[src/rtl/mips_memory.sv]
// ---------------------------------------------------------------------------
// mips_memory
//
// This is the unified instruction and data memory for the multicycle MIPS core.
// It also holds a boot loader and a memory-mapped output register.
//
// Operation:
//   - After reset the block is in LOAD. A byte-stream loader fills the RAM
//     from address 0 upward.
//   - The stream ends in one of two ways:
//       * a byte flagged with load_last is accepted, or
//       * the RAM fills.
//     Either way, the block moves to RUN and raises cpu_run. cpu_run drives
//     the core's reset input.
//   - In RUN the core reads the RAM combinationally and writes it on the
//     clock edge.
//   - Address IO_ADDR is decoded as the output register io_out. Each core
//     write to it pulses io_strobe for one cycle.
//   - The RAM contents survive reset. A fresh load overlays them.
//
// Ports:
//   clk         system clock, rising edge
//   rst         asynchronous active-low reset
//   memread     core read strobe (intent only, no side effect)
//   memwrite    core write strobe
//   adr         core address                  [WIDTH]
//   writedata   core write data               [WIDTH]
//   memdata     combinational read data       [WIDTH]
//   load_valid  loader byte valid
//   load_data   loader byte                   [WIDTH]
//   load_last   marks the final loader byte
//   load_ready  block accepts a loader byte (LOAD state, out of reset)
//   load_sum    running sum of accepted loader bytes, mod 2^WIDTH
//   cpu_run     high once loading is complete; held until reset
//   io_out      memory-mapped output register
//   io_strobe   one-cycle pulse after each core write to IO_ADDR
// ---------------------------------------------------------------------------
module mips_memory #(
  parameter int unsigned          WIDTH    = 8,
  parameter int unsigned          ADDRBITS = 8,
  parameter logic [WIDTH-1:0]     IO_ADDR  = 8'hFF
) (
  input  logic             clk,
  input  logic             rst,
  input  logic             memread,
  input  logic             memwrite,
  input  logic [WIDTH-1:0] adr,
  input  logic [WIDTH-1:0] writedata,
  output logic [WIDTH-1:0] memdata,
  input  logic             load_valid,
  input  logic [WIDTH-1:0] load_data,
  input  logic             load_last,
  output logic             load_ready,
  output logic [WIDTH-1:0] load_sum,
  output logic             cpu_run,
  output logic [WIDTH-1:0] io_out,
  output logic             io_strobe
);

  localparam int unsigned DEPTH = 1 << ADDRBITS;

  typedef enum logic {
    ST_LOAD = 1'b0,
    ST_RUN  = 1'b1
  } state_e;

  // -------------------------------------------------------------------------
  // State and registers
  // -------------------------------------------------------------------------
  state_e              state_q,    state_d;
  logic [ADDRBITS-1:0] ptr_q,      ptr_d;
  logic [WIDTH-1:0]    load_sum_q, load_sum_d;
  logic [WIDTH-1:0]    io_out_q,   io_out_d;
  logic                io_strobe_q, io_strobe_d;

  logic [WIDTH-1:0]    mem [DEPTH];

  logic                load_fire;
  logic                core_io_we;
  logic                core_ram_we;
  logic                mem_we;
  logic [ADDRBITS-1:0] mem_waddr;
  logic [WIDTH-1:0]    mem_wdata;
  logic [ADDRBITS-1:0] core_idx;
  logic                is_io_adr;

  // memread only signals the core's intent. The read path is always active,
  // so memread has no effect on this block.
  logic unused_memread;
  assign unused_memread = memread;

  assign core_idx  = adr[ADDRBITS-1:0];
  assign is_io_adr = (adr == IO_ADDR);

  // load_ready is gated with rst so it reads 0 for the whole time reset is
  // held, even though the state register already sits in LOAD.
  assign load_ready = rst && (state_q == ST_LOAD);
  assign load_fire  = load_valid && load_ready;

  // The core writes only in RUN. Strobes issued during LOAD are dropped.
  assign core_io_we  = (state_q == ST_RUN) && memwrite &&  is_io_adr;
  assign core_ram_we = (state_q == ST_RUN) && memwrite && !is_io_adr;

  // -------------------------------------------------------------------------
  // Next-state and register updates
  // -------------------------------------------------------------------------
  // NOTE: every signal driven in an always_comb gets a default first, so no
  // path leaves it unassigned and no latch is inferred.
  always_comb begin
    state_d     = state_q;
    ptr_d       = ptr_q;
    load_sum_d  = load_sum_q;
    io_out_d    = io_out_q;
    io_strobe_d = 1'b0;

    unique case (state_q)
      ST_LOAD: begin
        if (load_fire) begin
          ptr_d      = ptr_q + 1'b1;
          load_sum_d = load_sum_q + load_data;
          // The last slot ends the load whether or not load_last is set.
          // This keeps the pointer from wrapping into a second pass.
          if (load_last || (&ptr_q)) begin
            state_d = ST_RUN;
          end
        end
      end
      ST_RUN: begin
        if (core_io_we) begin
          io_out_d    = writedata;
          io_strobe_d = 1'b1;
        end
      end
      default: state_d = ST_LOAD;
    endcase
  end

  // NOTE: sequential state uses non-blocking assignments only. Every flop then
  // samples pre-edge values, whatever order the statements are written in.
  always_ff @(posedge clk or negedge rst) begin
    if (!rst) begin
      state_q     <= ST_LOAD;
      ptr_q       <= '0;
      load_sum_q  <= '0;
      io_out_q    <= '0;
      io_strobe_q <= 1'b0;
    end else begin
      state_q     <= state_d;
      ptr_q       <= ptr_d;
      load_sum_q  <= load_sum_d;
      io_out_q    <= io_out_d;
      io_strobe_q <= io_strobe_d;
    end
  end

  // -------------------------------------------------------------------------
  // RAM write port
  // -------------------------------------------------------------------------
  // The loader and the core never compete for this port: the loader writes
  // only in LOAD and the core writes only in RUN.
  always_comb begin
    mem_we    = 1'b0;
    mem_waddr = ptr_q;
    mem_wdata = load_data;
    if (load_fire) begin
      mem_we = 1'b1;
    end else if (core_ram_we) begin
      mem_we    = 1'b1;
      mem_waddr = core_idx;
      mem_wdata = writedata;
    end
  end

  // NOTE: the RAM array has no reset. Its contents are meant to survive rst,
  // and leaving the reset off lets it map onto a plain memory macro.
  always_ff @(posedge clk) begin
    if (mem_we) begin
      mem[mem_waddr] <= mem_wdata;
    end
  end

  // -------------------------------------------------------------------------
  // Combinational read path
  // -------------------------------------------------------------------------
  // The core latches IR/MDR at the end of the strobe cycle, so data has to be
  // valid in the same cycle as adr. A write on this edge shows up from the
  // next cycle onward.
  always_comb begin
    memdata = '0;
    if (state_q == ST_RUN) begin
      memdata = is_io_adr ? io_out_q : mem[core_idx];
    end
  end

  assign load_sum  = load_sum_q;
  assign cpu_run   = (state_q == ST_RUN);
  assign io_out    = io_out_q;
  assign io_strobe = io_strobe_q;

endmodule
[config.mk]
export PLATFORM = asap7
export DESIGN_NAME = mips_memory
export DESIGN_NICKNAME = d
export VERILOG_FILES = /design/src/rtl/mips_memory.sv
export SDC_FILE = /design/constraint.sdc
export NUM_CORES = 2
export LEC_CHECK = 0
export BUFFER_PORTS_ARGS = -buffer_cell BUFx2_ASAP7_75t_R
export CAP_MARGIN = 40
export CORE_ASPECT_RATIO = 1.1
export CORE_MARGIN = 2.5
export CORE_UTILIZATION = 65
export CORNER = TC
export CTS_CLUSTER_DIAMETER = 25
export DETAILED_ROUTE_END_ITERATION = 12
export HOLD_SLACK_MARGIN = 3.0
export PLACE_DENSITY = 0.93
export RECOVER_POWER = 50
export SKIP_LAST_GASP = 1
export SLEW_MARGIN = 10
export SYNTH_ARGS = -nofsm -noshare
export SYNTH_HDL_FRONTEND = slang
export SYNTH_SLANG_ARGS = --single-unit
[constraint.sdc]
# times in ps, capacitances in fF
create_clock -name clk -period 1090 [get_ports clk]
set_input_delay 218 -clock clk [delete_from_list [all_inputs] [get_ports clk]]
set_output_delay 218 -clock clk [all_outputs]
set_load 0.5 [all_outputs]
# Word-level counts from Yosys, hierarchy flattened
# Memories as Yosys holds them, arrays and structs flattened.
# Cells that the tools add are included.
dict set report op_classes {
  add_sub_neg 2
  eq_ne 1
  muxes 15
  n_reduce_logical 10
  bitwise_logic 1
}
# cell n
set op_table {}
lappend op_table {{$mux 8} 6}
lappend op_table {{$mux 1} 9}
lappend op_table {{$add 8x1->8 const B} 1}
lappend op_table {{$add 8x8->8} 1}
lappend op_table {{$eq 8x8->1 const B} 1}
lappend op_table {{$reduce_and 8->1} 1}
lappend op_table {{$logic_and 1x1->1} 5}
lappend op_table {{$reduce_and 2->1} 2}
lappend op_table {{$logic_not 1->1} 1}
lappend op_table {{$logic_or 1x1->1} 1}
lappend op_table {{$not 1->1} 1}
dict set report totals {
  wordCells 35
  regBits 26
  in_bits 30
  output_inout_bits 27
  ramBits 2048
  mem_count 1
}
# memory depth word_bits rd rd_clocked_by_memory_dff wr line
set memory_table {}
lappend memory_table {mem 256 8 1 0 1 76} ;# logic [WIDTH-1:0] mem [DEPTH];

# Longest topological paths before layout
dict set report logic_depth {
  depth_word 7
  mapped_depth 14
  mapped_depth_nobuf 11
}

# Least setup slack after synthesis
# OpenSTA, ideal clock, no wires.
dict set report synth_timing {
  path_type {input to output}
  startpoint {in adr[0]}
  endpoint {out memdata[1]}
  t_arrival_ps 548.1
  path_slack_ps 323.9
  stages 12
  path_buffers 5
  required_time_ps 872.0
  path_cell_list {BUFx6f > BUFx2 > BUFx2 > BUFx2 > BUFx2 > NAND2x1 > OA211x2 > OR4x1 > NAND3x1 > AO31x2 > AOI221x1 > OA31x2}
}
dict set report synth_between {
  elab_chain_len 3
  word_cells_on_any_way 4
  classes_between {eq/ne (1); mux (2); memory (1)}
}
# item line
set synth_lines {}
lappend synth_lines {{start: declaration} 47} ;# input logic [WIDTH-1:0] adr,
lappend synth_lines {{$mem_v2 256x8 or $eq 8x8->1 (tied branches)} n/a}
lappend synth_lines {{$mux 8 *} 191} ;# memdata = is_io_adr ? io_out_q : mem[core_idx];
lappend synth_lines {{$mux 8 *} 190} ;# if (state_q == ST_RUN) begin
lappend synth_lines {{end: declaration} 49} ;# output logic [WIDTH-1:0] memdata,
# Every way passes the cells marked *; elsewhere a longest branch is shown, timed or not.

# Worst setup path in the final report
dict set report layout_timing {
  startpoint {in adr[1]}
  endpoint {out memdata[4]}
}
# Same word-level chain as after synthesis.

==> flow_metrics.py <==
metrics = {
    "floorplan": {
        "ios": 57,
        "die_w_microns": 50.4,
        "dieArea_sq_um": 2770,
        "fp.dieH_microns": 54.9,
        "core.rowCount": 184,
        "core_sq_um": 2250,
        "initial_core_util": 0.654,
    },
    "timing": {
        "worst_slew_pin_slew_ps": 434,
        "fin_crit_sh": 0.980,
        "period_needed_ps": 1068,
        "finClkSkew_ps": 16.0,
        "setup_viol": 0,
        "rsz0062_at_grt": "false",
        "slew_viol_final": 167,
        "clock.fmax_ghz": 0.936,
        "tns_ps": 0,
        "slew_headroom": -0.356,
        "hold_viol_final": 0,
    },
    "power": {
        "ir_drop_mv": 2.16,
        "p_int_mw": 3.86,
        "clkPwrFrac": 0.384,
        "p_comb_frac": 0.120,
        "powerDensity_nw_per_um2": 3480,
        "switching_share": 0.235,
        "switching_power_mw": 1.19,
        "power_leakage_nw": 1450,
        "power.total_mw": 5.05,
        "seqPwrFrac": 0.496,
    },
    "synthesis": {
        "yosysTopAreaCellShare": 0.406,
        "synthTopCellsByArea": "DFFHQNx1 (41%), NAND2x1 (15%), OA21x2 (14%), OA211x2 (4.5%), OR2x2 (3.4%)",
        "synth_cell_type_count": 44,
        "ys.flop_type": "DFFHQNx1",
        "yosysTopAreaCell": "DFFHQNx1",
        "synth_area_sq_um": 1470,
        "synth-seq-cells": 2074,
        "ys_warn_count": 1,
        "ys_seq_area_frac": 0.412,
        "async_flop_share": 0.0125,
        "synth_area_per_cell_sq_um": 0.134,
        "netlist_instances": 11000,
    },
    "placement": {
        "dpl.cell_count": 10500,
        "io_buffers": 55,
        "gp_congestion": 0.615,
        "dp_hpwl_mm": 19.8,
        "placed_area_sq_um": 1390,
    },
    "final_layout": {
        "nets": 10200,
        "drive_above_1_share": 0.403,
        "final_area_sq_um": 1450,
        "antenna_cells": 0,
        "final_cell_mix": "NAND2x1 (2581), OA21x2 (2091), DFFHQNx1 (2048)",
        "fin_cells": 10700,
        "final_common_cell": "NAND2x1",
        "area_growth_syn_to_layout_pct": -1.68,
    },
    "global_routing": {
        "gr-total-overflow": 0,
        "grt_pass1_wl_mm": 49.1,
        "grt_pass1_vias": 86700,
        "grt_max_degree": 135,
        "grt_use_total": 0.137,
    },
    "critical_path": {
        "crit_path_end_kind": "output pin",
        "cp-start-kind": "input port",
        "cp.required_ps": 872,
        "crit_type": "in -> out",
        "worst-path-max-fanout": 98,
        "cp.arrival_ps": 850,
    },
    "routing": {
        "drc_errors": 0,
        "drt_wl_total_mm": 32.9,
        "vias": 96800,
        "vias_per_cell": 9.06,
        "drt_pre_antenna_iters": 5,
        "wl_per_cell_microns": 3.08,
        "antenna_left": 0,
        "drt-initial-drc-count": 2698,
    },
    "clock_network": {
        "cts_made_buffers": 101,
        "clk_pin_slew_ps": 17,
        "clkSinkCount": 2074,
        "htree_levels": 3,
        "cts_tree": "built",
        "ctsRootBufferMaster": "BUFx16f",
        "post_cts.repair.setup_buffers": 0,
        "worst_skew_pair.late_latency_ps": 112,
        "cts_max_path_buffers": 3,
        "cts-hold-fix-buffers": 0,
        "cts-resized-gates": 0,
    },
    "min_path": {
        "holdCritPathClass": "reg -> reg",
    },
    "run_status": {
        "failed_checks": "slew limit",
        "status": "complete, but fails checks",
    },
    "run": {
        "maxCapViolCount": 0,
    },
}
[power by group through the flow]
stage                     Sequential (mW)  Clock (mW)  Combinational (mW)
after detailed placement             2.58           0               0.592
after CTS                            2.51        1.93               0.596
after global placement               2.58           0               0.584
after floorplan                      2.57           0               0.522
final                                2.50        1.94               0.606
after global routing                 2.50        1.98               0.624
[area by class of cell]
| type | instances | area (sq um) |
|---|---|---|
| inverters | 402 | 17.7 |
| multi-input cells | 7348 | 729 |
| tie cells | 26 | 1.14 |
| fillers | 9387 | 803 |
| well taps | 461 | 13.4 |
| flip-flops and latches | 2074 | 607 |
| repair buffers | 188 | 20.5 |
| clock buffers | 158 | 54.9 |
| clock inverters | 32 | 4.04 |
[per-layer routing]
metal  track usage  share of wire  routed length, microns  vias to the layer above
M2           0.301           0.30                    9950                    52900
M4          0.0450           0.17                    5490                      636
M7               0              0                       0                        -
M3           0.286           0.49                   16300                     8260
M5          0.0320          0.034                    1120                       51
M1               -              -                       -                    34900
M6         0.00206         0.0028                      91                        0
[metrics by stage]
| step | hold WS [ps] | utilization | worst slack, ps |
|---|---|---|---|
| floorplan | 62.9 | - | 324 |
| global placement | 64.4 | 0.617 | 85.5 |
| detailed placement | 64.2 | 0.617 | 105 |
| CTS | 64.8 | 0.643 | 104 |
| global route | 65.6 | 0.643 | 24.3 |
| finish | 64.8 | 0.643 | 22.0 |
[Yosys cell counts, types with 5 or more instances]
library cell  instances
BUFx2               664
DFFASRHQNx1          26
AND3x1               32
XNOR2x2              13
OA211x2             574
BUFx12f              58
DFFHQNx1           2048
OR3x1                34
AO33x2               41
BUFx3               191
AO32x1               16
BUFx6f              202
OA22x2                7
AND2x2              345
AO21x1              450
OAI21x1             127
AO222x2               5
OR4x1                87
OA21x2             2091
BUFx4f               71
AOI221x1              5
AO211x2               6
AOI21x1              13
OR2x2               567
INVx1               402
OR5x1                 6
NAND2x2              15
AO221x1              53
NOR2x1               14
NAND2x1            2566
AOI211x1            182
OA221x2              24
OA33x2               48
[worst max-delay path, stage by stage]
cell     delay [ps]
BUFx8            35
BUFx2           195
NAND2x1          21
OA211x2          51
OA33x2           41
OA211x2          42
OA221x2          42
AO221x1          33
AO221x1          41
BUFx2            27
[logic make-up after synthesis]
group / Yosys count / share of synthesized area
and+or+nand+nor: 3671 / 0.220
AOI/OAI and AO/OA: 3654 / 0.273
DFF: 2074 / 0.412
buffers and inverters: 1588 / 0.0921
xor gates and xnor gates: 15 / 0.00163
adders and majority gates: 8 / 0.000911
other: 1 / 0.0000297
[registers in the layout (all words and copies together) (netlist names)]
name,flops
io_strobe,1
mem,2048
load_sum,8
io_out,8
cpu_run,1
ptr_q,8
[worst paths after layout]
check                         endpoint        start  slack (ps)  cells after the start
max                         memdata[4]       adr[1]          22                     10
min                        mem[115][0]  mem[115][0]          65                      2
max reg2reg                mem[193][3]      cpu_run         396                      6
min reg2reg                mem[115][0]  mem[115][0]          65                      2
max in group asynchronous     ptr_q[5]          rst         923                      1
min in group asynchronous  load_sum[7]          rst         124                      1
(Power assumes the default switching activity.)
